[config.mk]
export PLATFORM = ihp-sg13g2
export DESIGN_NAME = muldiv_seq_flat
export DESIGN_NICKNAME = d
export VERILOG_FILES = /design/src/rtl/muldiv_seq_if.sv /design/src/rtl/muldiv_seq.sv /design/src/flat_wrapper.sv
export SDC_FILE = /design/constraint.sdc
export NUM_CORES = 1
export LEC_CHECK = 0
export BUFFER_PORTS_ARGS = -buffer_cell sg13g2_buf_2
export CAP_MARGIN = 20
export CORE_ASPECT_RATIO = 0.9
export CORE_MARGIN = 20
export CORE_UTILIZATION = 27
export DETAILED_ROUTE_END_ITERATION = 10
export PLACE_DENSITY = 0.48
export SYNTH_ARGS = -nofsm -noshare
export SYNTH_HDL_FRONTEND = slang
export SYNTH_SLANG_ARGS = --single-unit
[constraint.sdc]
create_clock -name clk -period 2.8 [get_ports clk]
set_input_delay 0.56 -clock clk [delete_from_list [all_inputs] [get_ports clk]]
set_output_delay 0.56 -clock clk [all_outputs]
set_load 0.05 [all_outputs]
[src/rtl/muldiv_seq_if.sv]
// muldiv_seq_if: request/response bundle between the EX stage and the
// iterative multiply/divide sequencer, including the HI/LO register view.
interface muldiv_seq_if #(
    parameter int WIDTH = 32
);
    logic             start;
    logic [1:0]       op;
    logic [WIDTH-1:0] rs_val;
    logic [WIDTH-1:0] rt_val;
    logic             hilo_rd;
    logic [1:0]       hilo_we;
    logic [WIDTH-1:0] hilo_wdata;
    logic             busy;
    logic             done;
    logic             stall;
    logic [WIDTH-1:0] hi;
    logic [WIDTH-1:0] lo;

    modport master (
        output start, op, rs_val, rt_val, hilo_rd, hilo_we, hilo_wdata,
        input  busy, done, stall, hi, lo
    );

    modport slave (
        input  start, op, rs_val, rt_val, hilo_rd, hilo_we, hilo_wdata,
        output busy, done, stall, hi, lo
    );
endinterface

[src/rtl/muldiv_seq.sv]
// muldiv_seq: iterative MULT/MULTU/DIV/DIVU sequencer owning HI/LO.
// Define MULDIV_DIV_EN to build the restoring-divide datapath; without it,
// divide ops take the divide-by-zero path (HI/LO untouched, done after FIX).
//
// state | meaning
// ------+---------------------------------------------------------------
// IDLE  | waiting for start; MTHI/MTLO writes accepted
// CALC  | one radix-2 iteration per cycle, WIDTH cycles
// FIX   | sign fix-up, HI/LO written (skipped for divide-by-zero)
module muldiv_seq #(
    parameter int WIDTH = 32
) (
    input  logic          clk,
    input  logic          reset,
    muldiv_seq_if.slave   bus
);
    localparam int CW = $clog2(WIDTH);

    typedef enum logic [1:0] {IDLE, CALC, FIX} state_t;

    state_t             state_q, state_d;
    logic [CW-1:0]      count_q, count_d;
    logic [WIDTH-1:0]   opa_q, opa_d;
    logic [2*WIDTH-1:0] acc_q, acc_d;
    logic               neg_res_q, neg_res_d;
    logic               skip_q, skip_d;
    logic [WIDTH-1:0]   hi_q, hi_d;
    logic [WIDTH-1:0]   lo_q, lo_d;
    logic               done_q, done_d;

    logic               busy;
    logic               rs_neg, rt_neg;
    logic [WIDTH-1:0]   rs_mag, rt_mag;
    logic [WIDTH:0]     mul_sum;
    logic [2*WIDTH-1:0] mul_next;
    logic [2*WIDTH-1:0] mul_fix;

`ifdef MULDIV_DIV_EN
    logic               is_div_q, is_div_d;
    logic               neg_rem_q, neg_rem_d;
    logic [WIDTH:0]     div_shift;
    logic               div_ge;
    logic [WIDTH-1:0]   div_rem;
    logic [2*WIDTH-1:0] div_next;
`endif

    assign busy      = (state_q != IDLE);
    assign bus.busy  = busy;
    assign bus.done  = done_q;
    assign bus.stall = busy & (bus.hilo_rd | (bus.hilo_we != 2'b00) | bus.start);
    assign bus.hi    = hi_q;
    assign bus.lo    = lo_q;

    // Operand magnitudes and single-iteration datapath steps
    always_comb begin
        rs_neg   = bus.op[0] & bus.rs_val[WIDTH-1];
        rt_neg   = bus.op[0] & bus.rt_val[WIDTH-1];
        rs_mag   = rs_neg ? -bus.rs_val : bus.rs_val;
        rt_mag   = rt_neg ? -bus.rt_val : bus.rt_val;
        // shift-add: upper half accumulates multiplicand, whole pair shifts right
        mul_sum  = {1'b0, acc_q[2*WIDTH-1:WIDTH]} + (acc_q[0] ? {1'b0, opa_q} : '0);
        mul_next = {mul_sum, acc_q[WIDTH-1:1]};
        mul_fix  = neg_res_q ? -acc_q : acc_q;
`ifdef MULDIV_DIV_EN
        // restoring step: remainder in upper half, quotient shifts in at bit 0
        div_shift = acc_q[2*WIDTH-1:WIDTH-1];
        div_ge    = (div_shift >= {1'b0, opa_q});
        div_rem   = div_shift[WIDTH-1:0] - opa_q;
        div_next  = {(div_ge ? div_rem : div_shift[WIDTH-1:0]), acc_q[WIDTH-2:0], div_ge};
`endif
    end

    // Next-state, datapath and HI/LO update
    always_comb begin
        state_d   = state_q;
        count_d   = count_q;
        opa_d     = opa_q;
        acc_d     = acc_q;
        neg_res_d = neg_res_q;
        skip_d    = skip_q;
        hi_d      = hi_q;
        lo_d      = lo_q;
        done_d    = 1'b0;
`ifdef MULDIV_DIV_EN
        is_div_d  = is_div_q;
        neg_rem_d = neg_rem_q;
`endif

        // MTHI/MTLO only while idle; a same-cycle start overwrites later in FIX
        if (!busy) begin
            if (bus.hilo_we[1]) hi_d = bus.hilo_wdata;
            if (bus.hilo_we[0]) lo_d = bus.hilo_wdata;
        end

        case (state_q)
            IDLE: begin
                if (bus.start) begin
                    neg_res_d = rs_neg ^ rt_neg;
                    count_d   = '0;
                    skip_d    = 1'b0;
`ifdef MULDIV_DIV_EN
                    is_div_d  = bus.op[1];
                    neg_rem_d = rs_neg;
                    if (bus.op[1]) begin
                        acc_d = {{WIDTH{1'b0}}, rs_mag};
                        opa_d = rt_mag;
                        if (bus.rt_val == '0) begin
                            skip_d  = 1'b1;
                            state_d = FIX;
                        end else begin
                            state_d = CALC;
                        end
                    end else begin
                        acc_d   = {{WIDTH{1'b0}}, rt_mag};
                        opa_d   = rs_mag;
                        state_d = CALC;
                    end
`else
                    if (bus.op[1]) begin
                        skip_d  = 1'b1;
                        state_d = FIX;
                    end else begin
                        acc_d   = {{WIDTH{1'b0}}, rt_mag};
                        opa_d   = rs_mag;
                        state_d = CALC;
                    end
`endif
                end
            end
            CALC: begin
                count_d = count_q + CW'(1);
`ifdef MULDIV_DIV_EN
                acc_d   = is_div_q ? div_next : mul_next;
`else
                acc_d   = mul_next;
`endif
                if (count_q == CW'(WIDTH - 1)) state_d = FIX;
            end
            FIX: begin
                state_d = IDLE;
                done_d  = 1'b1;
                if (!skip_q) begin
`ifdef MULDIV_DIV_EN
                    if (is_div_q) begin
                        lo_d = neg_res_q ? -acc_q[WIDTH-1:0] : acc_q[WIDTH-1:0];
                        hi_d = neg_rem_q ? -acc_q[2*WIDTH-1:WIDTH] : acc_q[2*WIDTH-1:WIDTH];
                    end else begin
                        hi_d = mul_fix[2*WIDTH-1:WIDTH];
                        lo_d = mul_fix[WIDTH-1:0];
                    end
`else
                    hi_d = mul_fix[2*WIDTH-1:WIDTH];
                    lo_d = mul_fix[WIDTH-1:0];
`endif
                end
            end
            default: state_d = IDLE;
        endcase
    end

    // State and datapath registers, synchronous reset discards in-flight op
    always_ff @(posedge clk) begin
        if (reset) begin
            state_q   <= IDLE;
            count_q   <= '0;
            opa_q     <= '0;
            acc_q     <= '0;
            neg_res_q <= 1'b0;
            skip_q    <= 1'b0;
            hi_q      <= '0;
            lo_q      <= '0;
            done_q    <= 1'b0;
`ifdef MULDIV_DIV_EN
            is_div_q  <= 1'b0;
            neg_rem_q <= 1'b0;
`endif
        end else begin
            state_q   <= state_d;
            count_q   <= count_d;
            opa_q     <= opa_d;
            acc_q     <= acc_d;
            neg_res_q <= neg_res_d;
            skip_q    <= skip_d;
            hi_q      <= hi_d;
            lo_q      <= lo_d;
            done_q    <= done_d;
`ifdef MULDIV_DIV_EN
            is_div_q  <= is_div_d;
            neg_rem_q <= neg_rem_d;
`endif
        end
    end
endmodule

[src/flat_wrapper.sv]
// flat-port wrapper written by rule: the top's interface ports become plain ports
module muldiv_seq_flat 
#(
    parameter int WIDTH = 32
)
  (clk, reset, bus_start, bus_op, bus_rs_val, bus_rt_val, bus_hilo_rd, bus_hilo_we, bus_hilo_wdata, bus_busy, bus_done, bus_stall, bus_hi, bus_lo);
  muldiv_seq_if #(.WIDTH(WIDTH)) bus_i ();
  input  logic clk;
  input  logic reset;
  input wire logic [$bits(bus_i.start)-1:0] bus_start;
  input wire logic [$bits(bus_i.op)-1:0] bus_op;
  input wire logic [$bits(bus_i.rs_val)-1:0] bus_rs_val;
  input wire logic [$bits(bus_i.rt_val)-1:0] bus_rt_val;
  input wire logic [$bits(bus_i.hilo_rd)-1:0] bus_hilo_rd;
  input wire logic [$bits(bus_i.hilo_we)-1:0] bus_hilo_we;
  input wire logic [$bits(bus_i.hilo_wdata)-1:0] bus_hilo_wdata;
  output wire logic [$bits(bus_i.busy)-1:0] bus_busy;
  output wire logic [$bits(bus_i.done)-1:0] bus_done;
  output wire logic [$bits(bus_i.stall)-1:0] bus_stall;
  output wire logic [$bits(bus_i.hi)-1:0] bus_hi;
  output wire logic [$bits(bus_i.lo)-1:0] bus_lo;
  assign bus_i.start = bus_start;
  assign bus_i.op = bus_op;
  assign bus_i.rs_val = bus_rs_val;
  assign bus_i.rt_val = bus_rt_val;
  assign bus_i.hilo_rd = bus_hilo_rd;
  assign bus_i.hilo_we = bus_hilo_we;
  assign bus_i.hilo_wdata = bus_hilo_wdata;
  assign bus_busy = bus_i.busy;
  assign bus_done = bus_i.done;
  assign bus_stall = bus_i.stall;
  assign bus_hi = bus_i.hi;
  assign bus_lo = bus_i.lo;
  muldiv_seq #(.WIDTH(WIDTH)) u_core (.clk(clk), .reset(reset), .bus(bus_i));
endmodule
==> impl_metrics.env, run 1 <==
export IMPL_rsz0062_at_grt="false"
export IMPL_regArea_um2=8328
export IMPL_netlist_area_um2=24720
export IMPL_post_cts_resized=0
export IMPL_finClkSkew_ns=0.02473
export IMPL_worstHoldStart="u_core.skip_q"
export IMPL_routed_wl_um=69560
export IMPL_slew_viol_final=0
export IMPL_failed_checks="max-fanout violations"
export IMPL_r2r_start="u_core.acc_q[0]"
export IMPL_start_util=0.2736
export IMPL_synth_common_cells="nor2_1, nand2_1, buf_1"
export IMPL_ff2ff_setup_slack_ns=0.44
export IMPL_critical_path_top_delay_family="compound AO/OA/AOI/OAI gates"
export IMPL_cts_sinks=170
export IMPL_die_h_um=327.1
export IMPL_period_minus_slack_ns=2.365
export IMPL_cp_arrival_ns=2.53
export IMPL_synth_most_common_cell="nor2_1"
export IMPL_grt_max_degree=17
export IMPL_nNetsFinal=2338
export IMPL_cp_slowest_stage_delay_ns=0.28
export IMPL_hold_viol_final=0
export IMPL_core_um2=90360
export IMPL_route_metal4_wl_um=1173
export IMPL_tap_cells=0
export IMPL_hold_path_class="reg -> reg"
export IMPL_min_to="u_core.skip_q"
export IMPL_crit_cells=12
export IMPL_timing_hold_ws_ns=0.3128
export IMPL_gp_congestion=0.4929
export IMPL_setup_tns_ns=0
export IMPL_r2r_end="u_core.acc_q[63]"
export IMPL_required_ns=2.97
export IMPL_cts_buffer_depth=3
export IMPL_area_delta_synth_final_pct=17.92
export IMPL_dr_pass1_iters=5
export IMPL_drt_metal2_wl_um=32970
export IMPL_grt_pass1_vias=13915
export IMPL_drive_gt1_frac=0.1039
export IMPL_antenna_found_initial=0
export IMPL_setup_viol=0
export IMPL_wl_metal3_um=35390
export IMPL_gr_total_overflow=0
export IMPL_ir_worst_vdd_mv=3.258
export IMPL_ctsHtreeMaxLevel=5
export IMPL_worst_slew_pin_slew_ns=0.5149
export IMPL_cts_buffers_inserted=49
export IMPL_synthTopCellsByArea="dfrbpq_1, nor2_1, nand2_1, xnor2_1, o21ai_1"
export IMPL_end_kind="flip-flop"
export IMPL_finalCritPeriodShare=0.8446
export IMPL_ys_warn_count=1
export IMPL_via_count=13253
export IMPL_path_clk_slew_ns=0.02
export IMPL_drv_fanout=1
export IMPL_crit_path_max_fanout=8
export IMPL_root_buffer="buf_16"
export IMPL_cp_cell_sequence="buf_1 > buf_2 > buf_1 > a21oi_1 > or2_1 > nand2b_1 > o21ai_1 > a22oi_1 > nand3_1 > and3_1 > a21oi_1 > o21ai_1"
export IMPL_critPathLaunchType="flip-flop"
export IMPL_post_cts_setup_buffers=0
export IMPL_drc=0
export IMPL_n_fill_cell=6176
export IMPL_hold_path_cell_count=2
export IMPL_criticalPathCategory="reg -> reg"
export IMPL_power_density_nw_per_um2=283.7
export IMPL_synth_top_area_share=0.3369
export IMPL_clock_latency_ns=0.31
export IMPL_dp_hpwl_um=58020
export IMPL_critPathBufInv=3
export IMPL_fmax_mhz=422.9
export IMPL_static_leakage_power_nw=3935
export IMPL_vias_per_cell=5.911
export IMPL_yosysTopAreaCell="dfrbpq_1"
export IMPL_hold_buffers=0
export IMPL_status="finished, violations left"
export IMPL_die_w_um=359.0
export IMPL_ios=171
export IMPL_postSynthCellCount=1912
export IMPL_cts_tree="built"
export IMPL_grt_pass1_wl_um=102700
export IMPL_numPortBuffers=170
export IMPL_slew_headroom=0.7946
export IMPL_die_area_um2=117400
export IMPL_crit_path_top_delay_cell="a22oi_1"
export IMPL_grt_use_total=0.07677
export IMPL_drv_cap=0
export IMPL_synth_main_ff_cell="dfrbpq_1"
export IMPL_drtIter0Drc=674
export IMPL_synth_seq_cells=170
export IMPL_ys_types=33
export IMPL_multi_input_area_um2=14210
export IMPL_antenna_left=0
export IMPL_core_rowCount=75
export IMPL_wl_per_cell_um=31.03
export IMPL_yosysSeqAreaShare=0.3369
export IMPL_n_antenna_cell=0
export IMPL_synth_avg_cell_area_um2=12.93
export IMPL_reg2reg_depth=12
flip-flops by register name (all words and copies together), names as in the netlist:
| name | flops |
|---|---|
| u_core.neg_res_q | 1 |
| u_core.skip_q | 1 |
| u_core.bus.lo | 32 |
| u_core.acc_q | 64 |
| u_core.opa_q | 32 |
| u_core.bus.hi | 32 |
| u_core.bus.done | 1 |
| u_core.count_q | 5 |
| u_core.state_q | 2 |
placed cells by master, fill, tap and decap left out, drive strengths merged, types with 6 or more instances in the layout:
cell / Yosys / layout
a21o: 17 / 17
a21oi: 133 / 133
a221oi: 13 / 13
a22oi: 57 / 57
and2: 28 / 28
and3: 6 / 6
buf: 244 / 395
dfrbpq: 170 / 170
inv: 49 / 59
mux2: 50 / 50
nand2: 237 / 237
nand2b: 20 / 20
nand3: 61 / 61
nand3b: 10 / 10
nand4: 16 / 16
nor2: 252 / 252
nor2b: 20 / 20
nor3: 86 / 86
nor4: 22 / 22
o21ai: 179 / 179
or2: 39 / 39
or3: 6 / 6
or4: 16 / 16
tiehi: 1 / 170
xnor2: 112 / 112
xor2: 66 / 66
where the power goes:
part	total, mW	internal [mW]	switching (mW)
clock	3.55	2.54	1.01
sequential	3.63	3.50	0.126
combinational	1.09	0.387	0.703
routing by layer:
layer   track usage  part of all wire
Metal5            0           0.00043
Metal4     0.001255             0.017
Metal3       0.1413              0.51
Metal2       0.1662              0.47
worst register-to-register path, delay by kind of cell (launching register included):
kind	cells	stage delay [ns]
flops	1	0.27
simple gates	4	0.59
compound gates	5	0.86
buf+inv	3	0.51
worst max-delay path by stage:
stage	from	to
3_3_place_gp	bus_rs_val[0]	u_core.opa_q[31]
4_1_cts	u_core.acc_q[0]	u_core.bus.hi[26]
6_report	u_core.acc_q[0]	u_core.acc_q[63]
3_5_place_dp	bus_rs_val[0]	u_core.opa_q[31]
5_1_grt	u_core.acc_q[0]	u_core.acc_q[63]
2_1_floorplan	bus_rs_val[0]	u_core.opa_q[28]
area by class of cell:
class | instances | share of cell area
clock buffers | 49 | 0.07623
clock inverters | 10 | 0.001867
inverters | 49 | 0.009148
multi-input cells | 1448 | 0.4875
flip-flops and latches | 170 | 0.2856
tie cells | 170 | 0.04232
repair buffers | 346 | 0.09733
through the flow:
stage          setup slack [ns]  instances    util  total power, mW  instance area, µm²
2_1_floorplan            0.5791       2081       -            4.378               25950
3_3_place_gp             0.3468       2183  0.2975            4.731               26880
3_5_place_dp             0.3147       2183  0.2975            4.741               26880
4_1_cts                  0.4343       2242  0.3227            8.311               29160
5_1_grt                  0.2302       2242  0.3227            8.552               29160
6_report                 0.4351       2242  0.3227            8.271               29160
cells by family after synthesis:
family	Yosys count	synth area share
XOR/XNOR	178	0.1045
other	1	0.0002936
buffers and inverters	293	0.08807
flip-flops	170	0.3369
AND/OR/NAND/NOR	821	0.2777
multiplexers	50	0.03670
AO/OA/AOI/OAI	399	0.1559
No activity file was read; power rests on OpenSTA's default activity.
==> run 2: changes to the inputs <==
Settings changed: PLACE_DENSITY 0.48 to 0.49.
Clock period 2.8 ns to 2.1 ns, I/O delays scaled along.
==> run 2 against run 1 <==
The run still ends with max-fanout violations unresolved. Critical path type unchanged. Sequential power grew 33%. Sequential cell count is the same. Combinational power grew 41%. Via count grew 4.2%. Largest power group unchanged. Sequential share of layout area shrank 1.0 points. Die area is the same.
==> impl_metrics.env, run 2 (synthesis gave the netlist of run 1 again) <==
export IMPL_n_fill_cell=6091
export IMPL_ctsHtreeMaxLevel=5
export IMPL_criticalPathCategory="reg -> reg"
export IMPL_drive_gt1_frac=0.1158
export IMPL_regArea_um2=8332
export IMPL_drtIter0Drc=639
export IMPL_path_clk_slew_ns=0.02
export IMPL_routed_wl_um=70760
export IMPL_status="finished, violations left"
export IMPL_failed_checks="max-fanout violations"
export IMPL_drt_metal2_wl_um=32740
export IMPL_slew_viol_final=0
export IMPL_static_leakage_power_nw=3885
export IMPL_wl_per_cell_um=29.89
export IMPL_top_register="u_core.acc_q"
export IMPL_vias_per_cell=5.833
export IMPL_start_util=0.2736
export IMPL_area_delta_synth_final_pct=22.38
export IMPL_r2r_start="u_core.opa_q[12]"
export IMPL_cts_buffer_depth=3
export IMPL_multi_input_area_um2=14240
export IMPL_via_count=13807
export IMPL_ff2ff_setup_slack_ns=0.13
export IMPL_finClkSkew_ns=0.01821
export IMPL_final_cell_mix="buf_1, nor2_1, nand2_1"
export IMPL_power_density_nw_per_um2=368.4
export IMPL_intPower_mw=8.625
export IMPL_ios=171
export IMPL_critPathLaunchType="flip-flop"
export IMPL_grt_max_degree=17
export IMPL_hold_viol_final=0
export IMPL_power_frac_seq=0.432
export IMPL_route_metal4_wl_um=1712
export IMPL_core_rowCount=75
export IMPL_largest_register_ffs=64
export IMPL_cts_sinks=170
export IMPL_switching_share=0.2259
export IMPL_p_sw_mw=2.518
export IMPL_hold_buffers=0
export IMPL_hold_path_class="reg -> reg"
export IMPL_dp_hpwl_um=59440
export IMPL_power_frac_clock=0.429
export IMPL_rsz0062_at_grt="false"
export IMPL_root_buffer="buf_16"
export IMPL_nNetsFinal=2463
export IMPL_antenna_left=0
export IMPL_dr_pass1_iters=4
export IMPL_worst_slew_pin_slew_ns=0.4339
export IMPL_grt_pass1_vias=14345
export IMPL_numPortBuffers=170
export IMPL_p_total_mw=11.15
export IMPL_drc=0
export IMPL_drv_fanout=1
export IMPL_fmax_mhz=507.3
export IMPL_reg2reg_depth=11
export IMPL_fin_util=0.3349
export IMPL_worstHoldStart="u_core.skip_q"
export IMPL_grt_use_total=0.07760
export IMPL_period_minus_slack_ns=1.971
export IMPL_cts_tree="built"
export IMPL_setup_viol=0
export IMPL_cts_buffers_inserted=49
export IMPL_clock_latency_ns=0.30
export IMPL_die_w_um=359.0
export IMPL_ir_worst_vdd_mv=12.83
export IMPL_die_h_um=327.1
export IMPL_finalCritPeriodShare=0.9387
export IMPL_gr_total_overflow=0
export IMPL_antenna_found_initial=0
export IMPL_grt_pass1_wl_um=103800
export IMPL_wl_metal3_um=36300
export IMPL_end_kind="flip-flop"
export IMPL_r2r_end="u_core.acc_q[62]"
export IMPL_cp_startpoint="u_core.opa_q[12]"
export IMPL_core_um2=90360
export IMPL_comb_power_share=0.139
export IMPL_final_common_cell="buf_1"
export IMPL_drv_cap=0
export IMPL_die_area_um2=117400
export IMPL_tap_cells=0
export IMPL_slew_headroom=0.8269
export IMPL_crit_path_max_fanout=5
export IMPL_gp_congestion=0.4951
export IMPL_endpoint="u_core.acc_q[62]"
export IMPL_required_ns=2.27
export IMPL_n_antenna_cell=0
export IMPL_cp_arrival_ns=2.14
run 2: final cells by class:
class / count / area share
tie cells: 170 / 0.04077
multi-input cells: 1448 / 0.4706
inverters: 49 / 0.008815
flip-flops and latches: 170 / 0.2753
repair buffers: 471 / 0.1292
clock buffers: 49 / 0.07345
clock inverters: 10 / 0.001799
run 2: power groups by stage:
stage,registers (mW),logic [mW],clock network [mW]
after floorplan,4.90,0.941,0
after global placement,4.85,1.52,0
after detailed placement,4.85,1.53,0
after CTS,4.82,1.54,4.83
after global routing,4.84,1.71,4.97
final,4.82,1.54,4.78
run 2: critical path: stages (launching register included):
cell and delay (ns):
dfrbpq_1 0.25, nor2b_1 0.16, a22oi_1 0.10, o21ai_1 0.25
and4_1 0.22, a22oi_1 0.15, a221oi_1 0.23, buf_2 0.14
o21ai_1 0.08, a21oi_2 0.09, nor3_1 0.06, nand3b_1 0.09
run 2: repair_timing:
item	CTS	global route
setup buffers	0	8
setup endpoints to repair	0	22
gates resized for setup	0	17
run 2: worst min-delay path by stage:
stage                             endpoint  cells after the start
final                        u_core.skip_q                      2
after global routing         u_core.skip_q                      3
after CTS                    u_core.skip_q                      3
after detailed placement     u_core.skip_q                      2
after global placement       u_core.skip_q                      2
after floorplan           u_core.opa_q[31]                      2
run 2: routing by layer:
metal   up-vias  GRT usage  part of all wire
Metal5        -          0                 0
Metal3      265     0.1449              0.51
Metal2     6334     0.1652              0.46
Metal1     7208          -                 -
Metal4        0   0.001542             0.024
run 2: metrics by stage:
step / setup TNS [ns] / std cells / worst slack [ns] / hold WS, ns / instance area (µm²)
2_1_floorplan: 0 / 2081 / 0.01907 / 0.2845 / 25950
3_3_place_gp: -0.02208 / 2297 / -0.02147 / 0.3006 / 27820
3_5_place_dp: -0.2332 / 2300 / -0.04806 / 0.3054 / 27840
4_1_cts: 0 / 2359 / 0.07571 / 0.2834 / 30120
5_1_grt: 0 / 2367 / 0.001800 / 0.2936 / 30260
6_report: 0 / 2367 / 0.1287 / 0.3111 / 30260
==> run 3: changes to the inputs <==
Settings changed: CORE_ASPECT_RATIO 0.9 to not set.
==> run 3 against run 2 <==
The run still ends with max-fanout violations unresolved. Sequential share of layout area barely moved. Hold slack better by 0.011 ns. Clock skew is 0.011 ns lower. Total power decreased by 0.54%. First-iteration DRC count decreased by 9.1%. Cell count rose by 0.13%. Maximum frequency is 0.13% higher. Largest cell class unchanged. Largest power group unchanged.
==> impl_metrics.env, run 3 (synthesis gave the netlist of run 1 again) <==
export IMPL_required_ns=2.26
export IMPL_power_frac_clock=0.428
export IMPL_gr_total_overflow=0
export IMPL_ir_worst_vdd_mv=16.11
export IMPL_worst_slew_pin_slew_ns=0.3594
export IMPL_crit_path_max_fanout=8
export IMPL_cts_buffers_inserted=49
export IMPL_slew_headroom=0.8567
export IMPL_cts_tree="built"
export IMPL_n_fill_cell=6093
export IMPL_switching_share=0.2221
export IMPL_start_util=0.2738
export IMPL_core_um2=90300
export IMPL_power_density_nw_per_um2=366.2
export IMPL_grt_use_total=0.07644
export IMPL_path_clk_slew_ns=0.02
export IMPL_clock_latency_ns=0.30
export IMPL_wl_per_cell_um=29.16
export IMPL_die_h_um=342.6
export IMPL_final_cell_area_um2=30270
export IMPL_n_antenna_cell=0
export IMPL_top_register="u_core.acc_q"
export IMPL_hold_path_class="reg -> reg"
export IMPL_via_count=13689
export IMPL_finClkSkew_ns=0.006895
export IMPL_ios=171
export IMPL_comb_power_share=0.138
export IMPL_largest_register_ffs=64
export IMPL_drtIter0Drc=581
export IMPL_ctsHtreeMaxLevel=5
export IMPL_period_minus_slack_ns=1.969
export IMPL_cp_arrival_ns=2.13
export IMPL_drv_fanout=1
export IMPL_drive_gt1_frac=0.1165
export IMPL_power_frac_seq=0.434
export IMPL_cts_buffer_depth=3
export IMPL_status="finished, violations left"
export IMPL_final_cell_mix="buf_1, nor2_1, nand2_1"
export IMPL_slew_viol_final=0
export IMPL_tap_cells=0
export IMPL_drc=0
export IMPL_end_kind="flip-flop"
export IMPL_fin_util=0.3352
export IMPL_rsz0062_at_grt="true"
export IMPL_grt_max_degree=17
export IMPL_multi_input_area_um2=14270
export IMPL_core_rowCount=79
export IMPL_hold_viol_final=0
export IMPL_grt_pass1_wl_um=102500
export IMPL_dr_pass1_iters=5
export IMPL_antenna_found_initial=0
export IMPL_failed_checks="max-fanout violations"
export IMPL_critPathLaunchType="flip-flop"
export IMPL_finalCritPeriodShare=0.9375
export IMPL_p_total_mw=11.09
export IMPL_routed_wl_um=69110
export IMPL_p_sw_mw=2.462
export IMPL_nNetsFinal=2466
export IMPL_die_w_um=342.6
export IMPL_die_area_um2=117400
export IMPL_antenna_left=0
export IMPL_dp_hpwl_um=58060
export IMPL_root_buffer="buf_16"
export IMPL_final_common_cell="buf_1"
export IMPL_setup_viol=0
export IMPL_criticalPathCategory="reg -> reg"
export IMPL_intPower_mw=8.620
export IMPL_numPortBuffers=170
export IMPL_grt_pass1_vias=14213
export IMPL_regArea_um2=8330
export IMPL_fmax_mhz=507.9
export IMPL_area_delta_synth_final_pct=22.43
export IMPL_vias_per_cell=5.776
export IMPL_postPlaceCellArea_um2=27790
export IMPL_gp_congestion=0.5013
export IMPL_cts_sinks=170
export IMPL_static_leakage_power_nw=3881
export IMPL_drv_cap=0
## run 3: critical path, cell delays in order, from the launching register on
cell and delay, ns:
dfrbpq_2 0.21, buf_8 0.11, buf_8 0.08, buf_1 0.10, a21oi_2 0.04, nor3_1 0.11, nand4_1 0.14, o21ai_1 0.15
buf_2 0.13, buf_2 0.11, buf_1 0.09, a21o_1 0.13, a21o_1 0.11, a221oi_1 0.07, xnor2_1 0.12, o21ai_1 0.11
## run 3: cell type report
class,count,share of cell area
Timing Repair Buffer,474,0.1287
Clock buffer,49,0.07342
Multi-Input combinational cell,1448,0.4713
Inverter,49,0.008811
Tie cell,170,0.04076
Clock inverter,10,0.001798
Sequential cell,170,0.2752
## run 3: final timing paths
| kind | from | end | slack (ns) | cells after the start |
|---|---|---|---|---|
| worst max-delay path | u_core.acc_q[0] | u_core.acc_q[51] | 0.13 | 15 |
| worst min register to register | u_core.skip_q | u_core.skip_q | 0.32 | 2 |
| worst min-delay path | u_core.skip_q | u_core.skip_q | 0.32 | 2 |
| worst max register to register | u_core.acc_q[0] | u_core.acc_q[51] | 0.13 | 15 |
## run 3: layer usage
metal   part of all wire  routed length, µm  global-route usage
Metal2              0.49              33630              0.1715
Metal3              0.49              34020              0.1363
Metal4             0.021               1467            0.001084
Metal5                 0                  0                   0
## run 3: what timing repair did
action | in CTS | in global routing
setup endpoints to repair | 1 | 33
pin swaps | 1 | 18
setup buffers | 0 | 14
hold buffers | 0 | 0
gates resized for setup | 0 | 27
## run 3: through the flow
| step | setup WS, ns | instances | setup TNS, ns | hold WS (ns) |
|---|---|---|---|---|
| 3_5_place_dp | -0.03745 | 2297 | -0.2684 | 0.3156 |
| 4_1_cts | 0.0009484 | 2356 | 0 | 0.3190 |
| 6_report | 0.1312 | 2370 | 0 | 0.3216 |
| 2_1_floorplan | 0.01907 | 2081 | 0 | 0.2845 |
| 3_3_place_gp | -0.03294 | 2297 | -0.05284 | 0.3046 |
| 5_1_grt | -0.008410 | 2370 | -0.01575 | 0.3162 |
## run 3: power groups by stage
stage | clock network, mW | registers [mW] | logic [mW]
floorplan | 0 | 4.90 | 0.941
global placement | 0 | 4.84 | 1.51
detailed placement | 0 | 4.84 | 1.51
CTS | 4.79 | 4.81 | 1.52
global route | 4.94 | 4.84 | 1.69
finish | 4.75 | 4.81 | 1.53
